**src/rtl/sisc_pkg.sv**
```systemverilog
// Shared definitions for the instruction-fetch unit: FSM state encodings,
// the HALT opcode and default geometry.
package sisc_pkg;

    localparam int          DEF_ADDR_W    = 16;
    localparam int unsigned DEF_RESET_VEC = 0;

    localparam logic [3:0]  OP_HALT       = 4'hF;

    typedef logic [2:0] state_t;

    localparam state_t ST_IDLE  = 3'd0;
    localparam state_t ST_REQ   = 3'd1;
    localparam state_t ST_FLUSH = 3'd2;
    localparam state_t ST_HOLD  = 3'd3;
    localparam state_t ST_HALT  = 3'd4;

endpackage

```
**src/rtl/ifetch_unit_pc_counter.sv**
```systemverilog
// Program counter: loadable ADDR_W register with wrap-around increment.
// A load takes priority over an increment.
module pc_counter
    import sisc_pkg::*;
#(
    parameter int          ADDR_W    = DEF_ADDR_W,
    parameter int unsigned RESET_VEC = DEF_RESET_VEC
) (
    input  logic              clk,
    input  logic              rst_n,
    input  logic              load,
    input  logic [ADDR_W-1:0] load_val,
    input  logic              inc,
    output logic [ADDR_W-1:0] pc
);

    localparam logic [ADDR_W-1:0] RST_VAL = ADDR_W'(RESET_VEC);
    localparam logic [ADDR_W-1:0] ONE     = ADDR_W'(1);

    // PC update: branch load, sequential increment (wraps silently), or hold
    always_ff @(posedge clk or negedge rst_n) begin
        if (!rst_n) begin
            pc <= RST_VAL;
        end else if (load) begin
            pc <= load_val;
        end else if (inc) begin
            pc <= pc + ONE;
        end
    end

endmodule

```
**src/rtl/ifetch_unit.sv**
```systemverilog
// Instruction fetch unit: issues word reads to instruction memory, holds the
// returned instruction in IR until the datapath takes it, and redirects on
// branches. A branch that lands while a read is outstanding lets that read
// finish (FLUSH) and throws the response away.
// Optional build macro IFETCH_HALT_EN: consuming an opcode 4'hF instruction
// parks the unit in HALT until reset. Without it HALTED is tied low.
module ifetch_unit
    import sisc_pkg::*;
#(
    parameter int          ADDR_W    = DEF_ADDR_W,
    parameter int unsigned RESET_VEC = DEF_RESET_VEC
) (
    input  logic              CLK,
    input  logic              RST_F,
    input  logic              FETCH_EN,
    input  logic              BR_TAKEN,
    input  logic [ADDR_W-1:0] BR_ADDR,
    output logic              IM_REQ,
    output logic [ADDR_W-1:0] IM_ADDR,
    input  logic              IM_ACK,
    input  logic [31:0]       IM_DATA,
    output logic [31:0]       IR,
    output logic              IR_VALID,
    input  logic              IR_READY,
    output logic [ADDR_W-1:0] PC,
    output logic              HALTED
);

    localparam logic [ADDR_W-1:0] RST_VAL = ADDR_W'(RESET_VEC);

    state_t state;
    state_t state_nxt;
    logic   pc_load;
    logic   pc_inc;
    logic   ir_load;
    logic   ir_vld_clr;
    logic   addr_load;

    pc_counter #(
        .ADDR_W    (ADDR_W),
        .RESET_VEC (RESET_VEC)
    ) u_pc (
        .clk      (CLK),
        .rst_n    (RST_F),
        .load     (pc_load),
        .load_val (BR_ADDR),
        .inc      (pc_inc),
        .pc       (PC)
    );

    // Next-state and datapath control; a branch always beats ACK/READY
    always_comb begin
        state_nxt  = state;
        pc_load    = 1'b0;
        pc_inc     = 1'b0;
        ir_load    = 1'b0;
        ir_vld_clr = 1'b0;
        addr_load  = 1'b0;
        case (state)
            ST_IDLE: begin
                if (BR_TAKEN) begin
                    pc_load = 1'b1;
                end else if (FETCH_EN) begin
                    addr_load = 1'b1;
                    state_nxt = ST_REQ;
                end
            end
            ST_REQ: begin
                if (BR_TAKEN) begin
                    pc_load   = 1'b1;
                    state_nxt = IM_ACK ? ST_IDLE : ST_FLUSH;
                end else if (IM_ACK) begin
                    ir_load   = 1'b1;
                    pc_inc    = 1'b1;
                    state_nxt = ST_HOLD;
                end
            end
            ST_FLUSH: begin
                // A further branch while draining just retargets the PC
                if (BR_TAKEN) begin
                    pc_load = 1'b1;
                end
                if (IM_ACK) begin
                    state_nxt = ST_IDLE;
                end
            end
            ST_HOLD: begin
                if (BR_TAKEN) begin
                    pc_load    = 1'b1;
                    ir_vld_clr = 1'b1;
                    state_nxt  = ST_IDLE;
                end else if (IR_READY) begin
                    ir_vld_clr = 1'b1;
`ifdef IFETCH_HALT_EN
                    if (IR[31:28] == OP_HALT) begin
                        state_nxt = ST_HALT;
                    end else
`endif
                    if (FETCH_EN) begin
                        addr_load = 1'b1;
                        state_nxt = ST_REQ;
                    end else begin
                        state_nxt = ST_IDLE;
                    end
                end
            end
`ifdef IFETCH_HALT_EN
            ST_HALT: begin
                state_nxt = ST_HALT;
            end
`endif
            default: begin
                state_nxt = ST_IDLE;
            end
        endcase
    end

    // FSM state register
    always_ff @(posedge CLK or negedge RST_F) begin
        if (!RST_F) begin
            state <= ST_IDLE;
        end else begin
            state <= state_nxt;
        end
    end

    // Request address is captured on entry to REQ so it survives a FLUSH
    always_ff @(posedge CLK or negedge RST_F) begin
        if (!RST_F) begin
            IM_ADDR <= RST_VAL;
        end else if (addr_load) begin
            IM_ADDR <= PC;
        end
    end

    // Instruction register and its valid flag
    always_ff @(posedge CLK or negedge RST_F) begin
        if (!RST_F) begin
            IR       <= '0;
            IR_VALID <= 1'b0;
        end else begin
            if (ir_load) begin
                IR <= IM_DATA;
            end
            if (ir_load) begin
                IR_VALID <= 1'b1;
            end else if (ir_vld_clr) begin
                IR_VALID <= 1'b0;
            end
        end
    end

    assign IM_REQ = (state == ST_REQ) || (state == ST_FLUSH);

`ifdef IFETCH_HALT_EN
    assign HALTED = (state == ST_HALT);
`else
    assign HALTED = 1'b0;
`endif

endmodule
```
**config.mk**
```make
export PLATFORM = ihp-sg13g2
export DESIGN_NAME = ifetch_unit
export DESIGN_NICKNAME = d
export VERILOG_FILES = /design/src/rtl/sisc_pkg.sv /design/src/rtl/ifetch_unit_pc_counter.sv /design/src/rtl/ifetch_unit.sv
export SDC_FILE = /design/constraint.sdc
export NUM_CORES = 1
export LEC_CHECK = 0
export BUFFER_PORTS_ARGS = -buffer_cell sg13g2_buf_4
export CORE_UTILIZATION = 50
export DETAILED_ROUTE_END_ITERATION = 10
export HOLD_SLACK_MARGIN = 0.05
export PLACE_DENSITY = 0.81
export SYNTH_ARGS = -nofsm -noshare
export SYNTH_HDL_FRONTEND = slang
export SYNTH_SLANG_ARGS = --single-unit
```
**constraint.sdc**
```tcl
create_clock -name CLK -period 1.5 [get_ports CLK]
set_input_delay 0.45 -clock CLK [delete_from_list [all_inputs] [get_ports CLK]]
set_output_delay 0.45 -clock CLK [all_outputs]
set_load 0.1 [all_outputs]
```
Word level (Yosys, flattened, before mapping)
Cells that the tools add are included.
Widths: inputs -> output; s select.
{ "totals": {"reg_bits": 68, "in_bits": 54, "out_inout_bits": 67, "word_cells": 47} }
{ "op_classes": {"add_sub_neg": 1, "eq_ne": 8, "mux": 27, "n_reduce_logical": 6} }
{ "ops": {"columns": ["op", "count"], "rows": [
  ["$mux 16", 2],
  ["$mux 3", 7],
  ["$add 16x1->16 const B", 1],
  ["$mux 1", 15],
  ["$pmux 3 s4", 1],
  ["$eq 3x2->1 const B", 2],
  ["$ne 2x2->1 const B", 3],
  ["$ne 3x3->1 const B", 2],
  ["$reduce_and 5->1", 1],
  ["$reduce_bool 2->1", 2],
  ["$reduce_or 4->1", 1],
  ["$eq 3x1->1 const B", 1],
  ["$logic_not 3->1", 1],
  ["$mux 2", 1],
  ["$pmux 1 s2", 1],
  ["$logic_or 1x1->1", 1]
]} }

Depth between registers and ports, before layout
{ "depth": {"word_depth": 5, "depth_mapped": 8, "mapped_depth_nobuf": 4} }

Modules after synthesis
A second synthesis with hierarchy kept.
{ "hier_totals": {"hier_cells": 347, "area_unflattened_um2": 6313.5} }
{ "by_module_without_submodules": {"columns": ["mod", "n_inst", "cells_each", "area_per_inst_um2", "seq_area_each_um2"], "rows": [
  ["ifetch_unit", 1, 252, 4733.2, 2498.4],
  ["pc_counter", 1, 95, 1580.3, 783.8]
]} }

Least setup slack after synthesis
Ideal clock, no wire load.
{ "synth_timing": {"kind": "register to register", "startpoint": "register u_pc.pc[0]", "endpoint": "register u_pc.pc[15]", "setup_time_ns": 0.132, "arrival_ns": 1.246, "required_time_ns": 1.368, "slack_ns": 0.122, "path_stages_with_launch": 7, "n_path_buf": 2, "synth_period_minus_slack_ns": 1.378, "path_cell_list": "dfrbpq_1 > nand3_1 > or3_1 > buf_4 > buf_16 > o21ai_1 > nand4_1"} }
{ "synth_via": {"elab_chain_cells": 3} }
{ "synth_rtl": {"columns": ["element", "line_no", "text"], "rows": [
  ["from (decl)", "ifetch_unit_pc_counter.sv:14", "output logic [ADDR_W-1:0] pc"],
  ["from (signal assigned)", "ifetch_unit_pc_counter.sv:25", "pc <= load_val;"],
  ["from (signal assigned)", "ifetch_unit_pc_counter.sv:27", "pc <= pc + ONE;"],
  ["$add 16x1->16", "ifetch_unit_pc_counter.sv:27", null],
  ["$mux 16", "ifetch_unit_pc_counter.sv:26", "end else if (inc) begin"],
  ["$mux 16", "ifetch_unit_pc_counter.sv:24", "end else if (load) begin"]
]} }
No other way between the ends. The select of a mux whose other input is x is not followed.
A chain may end at the register's enable or synchronous reset.

Worst setup path in the final report
{ "layout_timing": {"startpoint": "register state[0]", "endpoint": "output port IM_REQ"} }
{ "layout_via": {"elab_chain_cells": 2, "elab_cells_between_ends": 3, "classes_between": "eq/ne (2); reduce/logical (1)"} }
{ "layout_rtl": {"columns": ["element", "line_no", "text"], "rows": [
  ["from (decl)", "ifetch_unit.sv:31", "state_t state;"],
  ["from (signal assigned)", "ifetch_unit.sv:123", "state <= state_nxt;"],
  ["$eq 3x1->1 or $eq 3x2->1 (tied branches)", "ifetch_unit.sv:153", "assign IM_REQ = (state == ST_REQ) || (state == ST_FLUSH);"],
  ["$logic_or 1x1->1 *", "ifetch_unit.sv:153", null],
  ["to (decl)", "ifetch_unit.sv:18", "output logic IM_REQ,"]
]} }
Mark *: on every way between the ends. The rest lies on a longest branch, timed or not.

==> summary.md <==
| Metric | Value |
|---|---|
| Status | `finished with violations` |
| Failing checks | `fanout limit` |
| Worst reg2reg setup slack | `between 200 and 300 ps` |
| CP max FO | `5` |
| Worst min-delay path class | `in2reg` |
| Internal power | `approximately 0.0048 W` |
| CP endpoint kind | `primary output` |
| CTS tree | `done` |
| Worst setup path end | `IM_REQ` |
| Total power per unit cell area | `about 1000 mW/mm2` |
| Chip height | `about 140 um` |
| Clock root cell | `buf_4` |
| Core footprint | `0.0107 mm2` |
| Crit Path Class | `reg2out` |
| Total track usage | `8.42%` |
| Max VDD drop | `about 11 mV` |
| Post-route setup slack | `between 90 and 100 ps` |
| Pin count of the biggest net entering global routing | `17` |
| Max-fanout violation count | `1` |
| Commonest non-fill, non-tap cell in the layout | `buf_4` |
| Routed Antenna Nets | `0` |
| Worst-case reg-to-reg path depth | `4` |
| Antenna diode count | `0` |
| Max-cap viol count | `0` |
| Setup bufs post-CTS | `0` |
| R2r endpoint | `IR[31]` |
| H-tree Lvls | `4` |
| Most frequent cells in the layout | `buf_4 (121), dfrbpq_1 (67), mux2_1 (48), o21ai_1 (21), buf_1 (21)` |
| Final HPWL DP | `slightly above 9 mm` |
| Final setup vio count | `0` |
| R2r startpoint | `state[0]` |
| Sequential share of power | `a little over two fifths` |
| DR vias | `approximately 2400` |
| # port buffers | `roughly 120` |
| Switching share of power | `approximately 37%` |
| Die X | `approximately 140 um` |
| Row Count | `27` |
| Peak Freq | `approximately 710 MHz` |
| DRT iter0 DRCs | `102` |
| Cell count after synthesis | `between 200 and 300` |
| Crit start category | `flip-flop` |
| Starting Density | `~52%` |
| Fillers | `between 400 and 500` |
| Clk Latency, worst-skew pair | `around 330 ps` |
| Synthesized Nets | `307` |
| Setup Skew | `around 3.4 ps` |
| Syn. warnings | `1` |
| Tap Count | `0` |
| Fraction of layout cells with a size suffix above 1 | `between 30% and 40%` |
| Sw power | `0.00283 W` |
| Placer Congestion | `just over 0.5` |
| Yosys cell types | `29` |
| Wire per inst | `between 20 and 30 um` |
| Arr. time, crit path | `about 950 ps` |
| Syn Area/Cell | `~22 um2` |
| Post-Route Utilization | `72.8%` |
| TritonCTS Sinks | `67` |
| Clock network fraction of design power | `17.6%` |
| Lkg Pwr | `between 200 and 300 nW` |
| Pre-antenna DRT Iters | `4` |
| First-pass GRT wire length | `~18 mm` |
| CP required | `roughly 1100 ps` |
| Layout net count | `461` |
| Clock transition at path regs | `about 30 ps` |
| Logic pwr share | `approximately two fifths` |
| RSZ-0062 raised after global routing | `false` |
| Worst-Margin Slew | `298 ps` |
| Setup TNS | `0 ps` |
| Final Power | `0.00760 W` |
| Slew Viols, Final | `0` |
| Gr ovfl total | `0` |
| Cts bufs inserted | `17` |
| Sequential area share after synthesis | `just under 60%` |
| Antenna violations before repair | `0` |
| CP Launch Point | `state[0]` |
| Final Hold Viols | `0` |
| DRC Markers | `0` |
| Rel. slew slack | `around nine tenths` |
| Vias in the first global route | `roughly 2600` |
| Final worst-path cycle share | `slightly above 90%` |
| Register bit total from synthesis | `67` |
| DR vias/cell | `around 5.6` |
| Wirelength, routed | `11.8 mm` |
| Die ar. | `0.0196 mm2` |
| CTS Buffer Depth | `2` |
| Area of the mapped netlist | `0.00552 mm2` |
| Setup WS pre-CTS | `roughly 16 ps` |
| I/O pin cnt | `about 120` |
| Crit path time final | `1400 ps` |
| Synthesis-to-layout area growth | `41.0%` |
==> how the worst min path moves through the flow <==
stage                      from  slack, ps           to  cells past startpoint
floorplan              state[0]        350     state[0]                      3
global placement    IM_ADDR[11]        310  IM_ADDR[11]                      1
detailed placement  IM_ADDR[11]        310  IM_ADDR[11]                      1
CTS                  BR_ADDR[2]        280   u_pc.pc[2]                      3
global route         BR_ADDR[2]        260   u_pc.pc[2]                      3
finish               BR_ADDR[2]        280   u_pc.pc[2]                      3
==> area by class of cell <==
| class | count | area [um2] | area share [%] |
|---|---|---|---|
| timing repair buffer | 151 | 2010 | 25.9 |
| clock buffer | 17 | 392 | 5.04 |
| sequential | 67 | 3280 | 42.2 |
| clock inverter | 13 | 70.8 | 0.910 |
| tie | 1 | 7.26 | 0.0933 |
| inverter | 7 | 38.1 | 0.490 |
| multi-input combinational | 162 | 1970 | 25.3 |
==> state kept, by name, indices dropped and copies added, names as in the netlist <==
name and flops:
state 2, IR 32, IR_VALID 1, IM_ADDR 16, u_pc.pc 16
==> kinds of logic (layout without fill, tap and decap cells) <==
logic type	after synthesis	count (layout)	synth area share, %
multiplexers	48	48	15.8
AND/OR/NAND/NOR	80	80	13.5
other	1	1	0.132
XOR/XNOR	8	8	2.11
AO/OA/AOI/OAI	26	26	4.34
flip-flops	67	67	59.5
buffers and inverters	23	188	4.64
==> layer usage <==
layer   global-route usage (%)  up-vias  wire, um
Metal2                    20.2     1078      6040
Metal3                    14.2       22      5620
Metal5                       0        -         0
Metal4                       0        0       104
Metal1                       -     1253         -
==> through the flow <==
step | instances | cell area (um2) | hold slack, ps
floorplan | 253 | 5520 | 353
global placement | 388 | 7280 | 311
detailed placement | 388 | 7280 | 312
CTS | 418 | 7750 | 276
global route | 418 | 7770 | 258
finish | 418 | 7770 | 285
==> worst max-delay path, cell delays in order (launching register included) <==
cell and delay [ps]:
dfrbpq_1 240, buf_8 110, xor2_1 130, buf_8 140
==> what timing repair did <==
action,in CTS,in global routing
setup endpoints to repair,0,1
hold buffers,0,0
gates resized for setup,0,4
==> power by group through the flow <==
stage                     clock [W]  combinational (W)  sequential [W]
after detailed placement          0            0.00297         0.00332
final                       0.00134            0.00297         0.00330
after CTS                   0.00136            0.00298         0.00330
after global routing        0.00144            0.00306         0.00334
after global placement            0            0.00294         0.00331
after floorplan                   0           0.000411         0.00499
==> Yosys cell counts <==
master	instances	share of area [%]
dfrbpq_1	67	60
mux2_1	48	16
o21ai_1	21	3.5
nand2_1	19	2.5
nand3_1	16	2.6
nor2b_1	10	1.6
inv_1	7	0.69
nand4_1	7	1.4
nor2_1	7	0.92
buf_1	5	0.66
buf_2	5	0.82
nor3_1	5	0.82
or4_1	5	1.3
a21oi_1	4	0.66
xnor2_1	4	1.1
xor2_1	4	1.1
buf_4	3	0.79
or3_1	3	0.69
buf_8	2	0.86
or2_1	2	0.33
a21o_1	1	0.23
and4_1	1	0.26
buf_16	1	0.82
nand2b_1	1	0.16
nand3b_1	1	0.23
nor2_2	1	0.20
nor4_1	1	0.20
or2_2	1	0.20
tielo	1	0.13
No activity file was read; power rests on OpenSTA's default activity.
